### config.mk
export PLATFORM = ihp-sg13g2
export DESIGN_NAME = opc_multi_profile_flat
export DESIGN_NICKNAME = d
export VERILOG_FILES = /design/src/rtl/opc_multi_profile_if.sv /design/src/rtl/opc_multi_profile.sv /design/src/flat_wrapper.sv
export SDC_FILE = /design/constraint.sdc
export NUM_CORES = 1
export LEC_CHECK = 0
export BUFFER_PORTS_ARGS = -buffer_cell sg13g2_buf_2
export CAP_MARGIN = 0
export CORE_MARGIN = 35
export CORE_UTILIZATION = 60
export DETAILED_ROUTE_END_ITERATION = 7
export PLACE_DENSITY = 0.86
export RECOVER_POWER = 25
export SYNTH_ARGS = -nofsm -noshare
export SYNTH_HDL_FRONTEND = slang
export SYNTH_SLANG_ARGS = --single-unit
### constraint.sdc
create_clock -name clk -period 18.5 [get_ports clk]
set_input_delay 5.55 -clock clk [delete_from_list [all_inputs] [get_ports clk]]
set_output_delay 5.55 -clock clk [all_outputs]
set_load 0.02 [all_outputs]
### src/rtl/opc_multi_profile_if.sv
`default_nettype none
// ============================================================================
// Module      : opc_multi_profile_if
// Description : SPI configuration bus, profile select and phase-output
//               bundle of the multi-profile DDS phase generator.
// Revision    : 1.0 - initial release
// ============================================================================
interface opc_multi_profile_if #(
  parameter int N = 14,
  parameter int P = 4
);
  logic                 sclk;
  logic                 mosi;
  logic                 ss;
  logic                 miso;
  logic [$clog2(P)-1:0] profile_sel;
  logic [N-1:0]         phase;
  logic                 wrap;
  logic                 busy;
  logic                 cmd_err;

  // Host / SPI master side
  modport master (
    output sclk, mosi, ss, profile_sel,
    input  miso, phase, wrap, busy, cmd_err
  );

  // Configurator side
  modport slave (
    input  sclk, mosi, ss, profile_sel,
    output miso, phase, wrap, busy, cmd_err
  );
endinterface
`default_nettype wire

### src/rtl/opc_multi_profile.sv
`default_nettype none
// ============================================================================
// Module      : opc_multi_profile
// Description : Multi-profile DDS operation configurator. An oversampled
//               SPI slave loads P FTW/POW profiles; a phase accumulator
//               driven by the selected profile produces the phase word.
// Revision    : 1.0 - initial release
// ============================================================================
module opc_multi_profile #(
  parameter int M = 48,
  parameter int N = 14,
  parameter int B = 8,
  parameter int P = 4
) (
  input  wire logic          clk,
  input  wire logic          reset,
  opc_multi_profile_if.slave bus
);

  localparam int IW = $clog2(P);
  localparam int CW = $clog2(M);

  localparam logic [2:0] c_ST_IDLE    = 3'd0;
  localparam logic [2:0] c_ST_INSTR   = 3'd1;
  localparam logic [2:0] c_ST_WDATA   = 3'd2;
  localparam logic [2:0] c_ST_SYNC    = 3'd3;
  localparam logic [2:0] c_ST_RSYNC   = 3'd4;
  localparam logic [2:0] c_ST_RDATA   = 3'd5;
  localparam logic [2:0] c_ST_DISCARD = 3'd6;

  localparam logic [1:0] c_TGT_FTW = 2'b00;
  localparam logic [1:0] c_TGT_POW = 2'b01;
  localparam logic [1:0] c_TGT_CLR = 2'b10;
  localparam logic [1:0] c_TGT_RSV = 2'b11;

  localparam logic [5:0]    c_NPROF  = 6'(P);
  localparam logic [CW-1:0] c_LAST_B = CW'(B - 1);
  localparam logic [CW-1:0] c_LAST_M = CW'(M - 1);

  // ---------------------------------------------------------------------------
  // Synchronisers: [0] metastable stage, [1] synchronised, [2] previous value
  // ---------------------------------------------------------------------------
  logic [2:0]    sclk_q;
  logic [2:0]    ss_q;
  logic [1:0]    mosi_q;
  logic [IW-1:0] sel_meta_q;
  logic [IW-1:0] sel_q;

  // Bring the asynchronous SPI pins and profile select into the clk domain
  always_ff @(posedge clk or posedge reset) begin
    if (reset) begin
      sclk_q     <= '0;
      ss_q       <= '0;
      mosi_q     <= '0;
      sel_meta_q <= '0;
      sel_q      <= '0;
    end else begin
      sclk_q     <= {sclk_q[1:0], bus.sclk};
      ss_q       <= {ss_q[1:0], bus.ss};
      mosi_q     <= {mosi_q[0], bus.mosi};
      sel_meta_q <= bus.profile_sel;
      sel_q      <= sel_meta_q;
    end
  end

  logic w_sclk_rise, w_sclk_fall, w_ss_rise, w_ss_fall;
  assign w_sclk_rise =  sclk_q[1] & ~sclk_q[2];
  assign w_sclk_fall = ~sclk_q[1] &  sclk_q[2];
  assign w_ss_rise   =  ss_q[1]   & ~ss_q[2];
  assign w_ss_fall   = ~ss_q[1]   &  ss_q[2];

  // ---------------------------------------------------------------------------
  // Command FSM
  // ---------------------------------------------------------------------------
  logic [2:0]    state_q, state_d;
  logic [CW-1:0] cnt_q, cnt_d;
  logic [M-1:0]  sr_q, sr_d;
  logic [1:0]    tgt_q, tgt_d;
  logic [IW-1:0] idx_q, idx_d;
  logic          cmd_err_q, cmd_err_d;
  logic          w_commit;
  logic          w_load_rd;

  // The same shift register collects the instruction byte and the data word;
  // the instruction is decoded from the freshly shifted low byte.
  logic [M-1:0] w_sr_shift;
  logic [7:0]   w_instr;
  logic         w_instr_bad;
  assign w_sr_shift  = {sr_q[M-2:0], mosi_q[1]};
  assign w_instr     = w_sr_shift[7:0];
  assign w_instr_bad = (w_instr[6:5] == c_TGT_RSV) ||
                       (w_instr[7] && (w_instr[6:5] == c_TGT_CLR)) ||
                       ({1'b0, w_instr[4:0]} >= c_NPROF);

  // Next-state logic: slave select rise aborts, otherwise advance on sclk rise
  always_comb begin
    state_d   = state_q;
    cnt_d     = cnt_q;
    sr_d      = sr_q;
    tgt_d     = tgt_q;
    idx_d     = idx_q;
    cmd_err_d = 1'b0;
    w_commit  = 1'b0;
    w_load_rd = 1'b0;
    if (w_ss_rise) begin
      cnt_d = '0;
      case (state_q)
        c_ST_IDLE:    state_d = c_ST_IDLE;
        c_ST_DISCARD: state_d = c_ST_IDLE;
        c_ST_INSTR: begin
          cmd_err_d = (cnt_q != '0);
          state_d   = c_ST_IDLE;
        end
        default: begin
          cmd_err_d = 1'b1;
          state_d   = c_ST_IDLE;
        end
      endcase
    end else begin
      case (state_q)
        c_ST_IDLE: begin
          if (w_ss_fall) begin
            state_d = c_ST_INSTR;
            cnt_d   = '0;
          end
        end
        c_ST_INSTR: begin
          if (w_sclk_rise) begin
            sr_d  = w_sr_shift;
            cnt_d = cnt_q + CW'(1);
            if (cnt_q == c_LAST_B) begin
              cnt_d = '0;
              tgt_d = w_instr[6:5];
              idx_d = w_instr[IW-1:0];
              if (w_instr_bad) begin
                cmd_err_d = 1'b1;
                state_d   = c_ST_DISCARD;
              end else if (w_instr[7]) begin
                state_d = c_ST_RSYNC;
              end else if (w_instr[6:5] == c_TGT_CLR) begin
                state_d = c_ST_SYNC;
              end else begin
                state_d = c_ST_WDATA;
              end
            end
          end
        end
        c_ST_WDATA: begin
          if (w_sclk_rise) begin
            sr_d  = w_sr_shift;
            cnt_d = cnt_q + CW'(1);
            if (cnt_q == c_LAST_M) begin
              cnt_d   = '0;
              state_d = c_ST_SYNC;
            end
          end
        end
        c_ST_SYNC: begin
          if (w_sclk_rise) begin
            cnt_d = cnt_q + CW'(1);
            if (cnt_q == c_LAST_B) begin
              cnt_d    = '0;
              w_commit = 1'b1;
              state_d  = c_ST_INSTR;
            end
          end
        end
        c_ST_RSYNC: begin
          if (w_sclk_rise) begin
            cnt_d = cnt_q + CW'(1);
            if (cnt_q == c_LAST_B) begin
              cnt_d     = '0;
              w_load_rd = 1'b1;
              state_d   = c_ST_RDATA;
            end
          end
        end
        c_ST_RDATA: begin
          if (w_sclk_rise) begin
            cnt_d = cnt_q + CW'(1);
            if (cnt_q == c_LAST_M) begin
              cnt_d   = '0;
              state_d = c_ST_INSTR;
            end
          end
        end
        default: state_d = state_q;
      endcase
    end
  end

  // FSM and command registers
  always_ff @(posedge clk or posedge reset) begin
    if (reset) begin
      state_q   <= c_ST_IDLE;
      cnt_q     <= '0;
      sr_q      <= '0;
      tgt_q     <= '0;
      idx_q     <= '0;
      cmd_err_q <= 1'b0;
    end else begin
      state_q   <= state_d;
      cnt_q     <= cnt_d;
      sr_q      <= sr_d;
      tgt_q     <= tgt_d;
      idx_q     <= idx_d;
      cmd_err_q <= cmd_err_d;
    end
  end

  // ---------------------------------------------------------------------------
  // Profile register file
  // ---------------------------------------------------------------------------
  logic [M-1:0] ftw_q [P];
  logic [M-1:0] pow_q [P];

  // Atomic single-clk commit of the shadow word into the addressed profile
  always_ff @(posedge clk or posedge reset) begin
    if (reset) begin
      for (int i = 0; i < P; i++) begin
        ftw_q[i] <= '0;
        pow_q[i] <= '0;
      end
    end else if (w_commit && (tgt_q == c_TGT_FTW)) begin
      ftw_q[idx_q] <= sr_q;
    end else if (w_commit && (tgt_q == c_TGT_POW)) begin
      pow_q[idx_q] <= sr_q;
    end
  end

  // ---------------------------------------------------------------------------
  // Phase accumulator
  // ---------------------------------------------------------------------------
  logic [M:0]     w_sum;
  logic [N-1:0]   w_phase_top;
  logic [M-N-1:0] w_unused_phase_low;
  logic [M-1:0]   acc_q;
  logic [N-1:0]   phase_q;
  logic           wrap_q;

  assign w_sum = {1'b0, acc_q} + {1'b0, ftw_q[sel_q]};
  assign {w_phase_top, w_unused_phase_low} = acc_q + pow_q[sel_q];

  // Accumulate every clk; ACC_CLEAR overrides that clk's addition
  always_ff @(posedge clk or posedge reset) begin
    if (reset) begin
      acc_q   <= '0;
      wrap_q  <= 1'b0;
      phase_q <= '0;
    end else begin
      phase_q <= w_phase_top;
      if (w_commit && (tgt_q == c_TGT_CLR)) begin
        acc_q  <= '0;
        wrap_q <= 1'b0;
      end else begin
        acc_q  <= w_sum[M-1:0];
        wrap_q <= w_sum[M];
      end
    end
  end

  // ---------------------------------------------------------------------------
  // Read-back path
  // ---------------------------------------------------------------------------
  logic [M-1:0] rd_sr_q;
  logic         miso_q;

  // Load on leaving RSYNC, shift out on each sclk fall; miso is 0 elsewhere
  always_ff @(posedge clk or posedge reset) begin
    if (reset) begin
      rd_sr_q <= '0;
      miso_q  <= 1'b0;
    end else begin
      if (state_q != c_ST_RDATA) begin
        miso_q <= 1'b0;
      end else if (w_sclk_fall) begin
        miso_q <= rd_sr_q[M-1];
      end
      if (w_load_rd) begin
        rd_sr_q <= (tgt_q == c_TGT_FTW) ? ftw_q[idx_q] : pow_q[idx_q];
      end else if ((state_q == c_ST_RDATA) && w_sclk_fall) begin
        rd_sr_q <= {rd_sr_q[M-2:0], 1'b0};
      end
    end
  end

  assign bus.miso    = miso_q;
  assign bus.phase   = phase_q;
  assign bus.wrap    = wrap_q;
  assign bus.busy    = (state_q != c_ST_IDLE);
  assign bus.cmd_err = cmd_err_q;

endmodule
`default_nettype wire

### src/flat_wrapper.sv
// flat-port wrapper written by rule: the top's interface ports become plain ports
module opc_multi_profile_flat 
#(
  parameter int M = 48,
  parameter int N = 14,
  parameter int B = 8,
  parameter int P = 4
)
  (clk, reset, bus_sclk, bus_mosi, bus_ss, bus_profile_sel, bus_miso, bus_phase, bus_wrap, bus_busy, bus_cmd_err);
  opc_multi_profile_if #(.N(N), .P(P)) bus_i ();
  input  wire logic clk;
  input  wire logic reset;
  input wire logic [$bits(bus_i.sclk)-1:0] bus_sclk;
  input wire logic [$bits(bus_i.mosi)-1:0] bus_mosi;
  input wire logic [$bits(bus_i.ss)-1:0] bus_ss;
  input wire logic [$bits(bus_i.profile_sel)-1:0] bus_profile_sel;
  output wire logic [$bits(bus_i.miso)-1:0] bus_miso;
  output wire logic [$bits(bus_i.phase)-1:0] bus_phase;
  output wire logic [$bits(bus_i.wrap)-1:0] bus_wrap;
  output wire logic [$bits(bus_i.busy)-1:0] bus_busy;
  output wire logic [$bits(bus_i.cmd_err)-1:0] bus_cmd_err;
  assign bus_i.sclk = bus_sclk;
  assign bus_i.mosi = bus_mosi;
  assign bus_i.ss = bus_ss;
  assign bus_i.profile_sel = bus_profile_sel;
  assign bus_miso = bus_i.miso;
  assign bus_phase = bus_i.phase;
  assign bus_wrap = bus_i.wrap;
  assign bus_busy = bus_i.busy;
  assign bus_cmd_err = bus_i.cmd_err;
  opc_multi_profile #(.M(M), .N(N), .B(B), .P(P)) u_core (.clk(clk), .reset(reset), .bus(bus_i));
endmodule
## After elaboration in Yosys (flattened, before gate mapping)

Index checks and enable logic that the tools add are counted.
W data, S select, Z words.

| cells by class | value |
|---|---|
| $add $sub $neg | 3 |
| $lt $le $gt $ge | 4 |
| equality and inequality tests | 26 |
| multiplexer cells | 58 |
| bitwise gates (word level) | 12 |
| reductions and logical operators | 25 |

Operators by type and width:

| kind | count |
|---|---|
| $mux W48 | 13 |
| $bmux W48 S2 | 4 |
| $bwmux W192 | 2 |
| $demux W48 S2 | 1 |
| $add A48 B48 Y49 | 1 |
| $add A48 B48 Y48 | 1 |
| $mux W3 | 14 |
| $ne A3 B1 Y1 const B | 13 |
| $mux W6 | 6 |
| $pmux W3 S6 | 1 |
| $pmux W6 S3 | 1 |
| $mux W1 | 15 |
| $reduce_and A12 Y1 | 1 |
| $eq A3 B3 Y1 const B | 3 |
| $reduce_and A4 Y1 | 2 |
| $reduce_bool A7 Y1 | 1 |
| $add A6 B1 Y6 const B | 1 |
| $eq A2 B2 Y1 const B | 3 |
| $eq A3 B2 Y1 const B | 2 |
| $eq A6 B3 Y1 const B | 1 |
| $eq A6 B6 Y1 const B | 1 |
| $ge A3 B3 Y1 const B | 2 |
| $logic_and A1 B1 Y1 | 6 |
| $not A1 Y1 | 6 |
| 19 further kinds | 27 |

| word-level totals | value |
|---|---|
| register bits | 570 |
| bits of input ports | 7 |
| output and inout bits | 18 |
| word-level logic and storage cells | 152 |

## Longest topological paths before layout

| depth | value |
|---|---|
| word-level depth | 9 |
| gate-level depth with buffers | 25 |
| mapped depth without buffers | 17 |

## Worst setup path after synthesis

No wires, ideal clock.

| path | value |
|---|---|
| path type | reg2out |
| start | register u_core.state_q[1] |
| end | output port bus_busy |
| arrival time | 0.621 ns |
| required time | 12.950 ns |
| path slack | 12.329 ns |
| cell stages (with the launch flop) | 5 |
| buffers on the path | 2 |
| cells stage by stage | dfrbpq_1 > buf_1 > buf_1 > nor2_1 > nand2_1 |

| between the ends | value |
|---|---|
| cells in the longest elaborated chain, start to end | 1 |

RTL lines:

| item | RTL line | RTL |
|---|---|---|
| start: declaration | opc_multi_profile.sv:75 | `logic [2:0] state_q, state_d;` |
| start signal: assignment | opc_multi_profile.sv:195 | `state_q <= c_ST_IDLE;` |
| start signal: assignment | opc_multi_profile.sv:202 | `state_q <= state_d;` |
| $reduce_bool A3 Y1 | opc_multi_profile.sv:290 | `assign bus.busy = (state_q != c_ST_IDLE);` |
| end: declaration | flat_wrapper.sv:20 | `output wire logic [$bits(bus_i.busy)-1:0] bus_busy;` |

No other way between the ends.

==> results.yml <==
place:
  numPortBuffers: 24
  dp_hpwl_mm: 79.3
  gp_congestion: 0.470
  place_inst: 2748
setup_path:
  crit_path_end_kind: "async pin"
  startpoint_type: "input port"
  cp_data_required_time_ns: 18.63
  cp_max_fo: 8
  cp.arrival_ns: 7.76
  crit_type: "input port to async pin"
cells_and_area:
  regArea_um2: 27900
  n_fill_cell: 3914
  antenna_cells: 0
  syn2layout_area_growth_pct: 7.26
  layout.cells.non_filler: 2846
  nNetsFinal: 2846
  multi_input_area_um2: 26400
  drive_gt1_share_pct: 4.88
global_routing:
  grt_max_degree: 17
  grt_pass1_wl_mm: 169
  grt_pass1_vias: 22400
  gr-total-overflow: 0
  grt_usage_pct: 9.73
  antenna_found_initial: 0
pwr:
  power_density_nw_per_um2: 48.2
  p_clk_share_pct: 38.7
  pwr-share-comb_pct: 4.2
  pwr-share-seq_pct: 57.1
  p_sw_share_pct: 15.6
  ir_drop_mv: 1.28
  internal_power_mw: 2.50
  p_sw_mw: 0.463
  power_leakage_nw: 2540
cts:
  cts_resized: 0
  cts_buffers: 89
  hold_buffers: 0
  tritoncts: "built"
  cts_buffer_depth: 3
  clk_latency_ns: 0.36
  cts_max_level: 4
  cts.sink_count: 570
  cts.root.buffer_cell: "buf_16"
  clkTransAtPathRegs_ns: 0.02
  post-cts-setup-buffer-count: 0
synth:
  syn_area_um2: 57500
  syn_inst: 2704
  yosys_warnings: 1
  synth_nets: 2711
  ys_ff_latch: 570
  ys_types: 37
  synth_seq_area_share_pct: 48.6
  avgSynthCellArea_um2: 21.3
  synth-main-ff-cell: "dfrbpq_1"
  yosys.area.top_type: "dfrbpq_1"
  synth_area_leaders: "dfrbpq_1 (49%), mux2_1 (15%), mux4_1 (11%)"
  synth_top_area_share_pct: 48.6
timing:
  slew_headroom_pct: 72.2
  hold_violations: 0
  setup_viol: 0
  finalCritPeriodShare_pct: 41.3
  finalCriticalPeriod_ns: 7.64
  fin_skew_ns: 0.0569
  slew_violations: 0
  rsz0062_at_grt: "no"
  max_freq_mhz: 131
  worst_pin_slew_ns: 0.697
  drv_fanout: 1
  fin_tns_setup_ns: 0
flow_run:
  timing.max_cap.violations: 0
routing:
  via_per_inst: 7.91
  ant_nets: 0
  drcViolationCount: 0
  vias: 22500
  routed_wl_mm: 110
  routedWlPerCell_um: 38.8
  drt-initial-drc-count: 1611
  dr.pass1.iters: 5
min_path:
  hp-class: "flip-flop to flip-flop"
die:
  die-width_um: 380
  core_um2: 94600
  dieHeight_um: 380
  rows: 81
  nWellTaps: 0
  boundaryPins: 25
  die_area_um2: 144000
  initial_core_util_pct: 60.8
run_status:
  violations: "fanout limit"
  status: "finished, violations left"
==> power by group through the flow <==
stage / Combinational, mW / Clock (mW) / Sequential, mW
after global placement: 0.118 / 0 / 1.71
after detailed placement: 0.123 / 0 / 1.71
after CTS: 0.123 / 1.15 / 1.70
after floorplan: 0.101 / 0 / 1.75
after global routing: 0.134 / 1.19 / 1.70
final: 0.125 / 1.15 / 1.70
==> metal layers <==
layer | vias up | wire length (um) | track usage, %
Metal1 | 10600 | - | -
Metal2 | 11000 | 58600 | 25.3
Metal3 | 924 | 45700 | 14.4
Metal4 | 13 | 6050 | 0.299
Metal5 | - | 63 | 0
==> cell usage after synthesis, types with 2 or more instances <==
master,number
a21o_1,23
a21oi_1,135
a21oi_2,6
a221oi_1,74
a22oi_1,25
and2_1,35
and3_1,11
and4_1,2
buf_1,255
buf_16,6
buf_2,32
buf_4,14
buf_8,15
dfrbpq_1,570
inv_1,46
mux2_1,469
mux4_1,169
nand2_1,85
nand2b_1,50
nand3_1,38
nand3b_1,16
nand4_1,15
nor2_1,166
nor2b_1,74
nor3_1,28
nor3_2,3
nor4_1,16
nor4_2,5
o21ai_1,141
or2_1,28
or3_1,7
or4_1,2
xnor2_1,110
xor2_1,30
==> critical path, stage by stage <==
cell and delay, ns:
buf_2 0.06, inv_1 0.21, buf_1 0.25, buf_1 0.25
buf_1 0.26, buf_1 0.18, buf_1 0.25, buf_1 0.22
buf_1 0.26, buf_1 0.27
==> flip-flops by register name, indices dropped and copies added, names as in the netlist, 2 cells and up <==
name	count
u_core.acc_q	48
u_core.sr_q	48
u_core.tgt_q	2
u_core.state_q	3
u_core.ss_q	3
u_core.sclk_q	3
u_core.pow_q	192
u_core.sel_q	2
u_core.mosi_q	2
u_core.bus.phase	14
u_core.idx_q	2
u_core.sel_meta_q	2
u_core.rd_sr_q	48
u_core.ftw_q	192
u_core.cnt_q	6
==> per-stage QoR <==
step | total power, mW | util (%) | hold WS [ns] | setup WS (ns) | cell area [um2]
floorplan | 1.85 | - | 0.184 | 3.18 | 57500
global placement | 1.83 | 60.5 | 0.187 | 10.68 | 57200
detailed placement | 1.83 | 60.5 | 0.188 | 10.61 | 57200
CTS | 2.96 | 65.2 | 0.198 | 10.93 | 61700
global route | 3.02 | 65.2 | 0.176 | 10.75 | 61700
finish | 2.97 | 65.2 | 0.196 | 10.86 | 61700
==> final timing paths <==
| path | startpoint | to | slack, ns | depth (start not counted) |
|---|---|---|---|---|
| min in group asynchronous | reset | u_core.ftw_q[108] | 5.67 | 2 |
| hold reg to reg | u_core.sel_meta_q[1] | u_core.sel_q[1] | 0.20 | 0 |
| setup reg to reg | u_core.sel_q[0] | u_core.bus.phase[12] | 12.95 | 20 |
| hold / removal | u_core.sel_meta_q[1] | u_core.sel_q[1] | 0.20 | 0 |
| max in group clk | u_core.state_q[0] | bus_busy | 11.99 | 3 |
| setup / recovery | reset | u_core.pow_q[130] | 10.86 | 10 |
==> logic make-up (layout without fill, tap and decap cells) <==
kind of cell / count (synthesis) / count (layout) / share of synthesized area [%]
flops: 570 / 570 / 48.6
xor+xnor: 140 / 140 / 3.53
compound gates: 404 / 404 / 7.35
buf+inv: 368 / 510 / 5.60
simple gates: 583 / 583 / 8.92
mux: 639 / 639 / 26.0
==> layout make-up <==
class,count,share of cell area (%)
clock buffers,98,7.21
inverters,46,0.406
multi-input cells,1766,42.7
flip-flops and latches,570,45.3
repair buffers,366,4.38
==> placed cells by master (no fill, tap or decap), types with 7 or more instances in the layout <==
cell type | netlist | layout
a21o_1 | 23 | 23
a21oi_1 | 135 | 135
a221oi_1 | 74 | 74
a22oi_1 | 25 | 25
and2_1 | 35 | 35
and3_1 | 11 | 11
buf_1 | 255 | 342
buf_16 | 6 | 98
buf_2 | 32 | 24
dfrbpq_1 | 570 | 570
inv_1 | 46 | 46
mux2_1 | 469 | 469
mux4_1 | 169 | 169
nand2_1 | 85 | 85
nand2b_1 | 50 | 50
nand3_1 | 38 | 38
nand3b_1 | 16 | 16
nand4_1 | 15 | 15
nor2_1 | 166 | 166
nor2b_1 | 74 | 74
nor3_1 | 28 | 28
nor4_1 | 16 | 16
o21ai_1 | 141 | 141
or2_1 | 28 | 28
or3_1 | 7 | 7
xnor2_1 | 110 | 110
xor2_1 | 30 | 30
No activity file was read; power rests on OpenSTA's default activity.
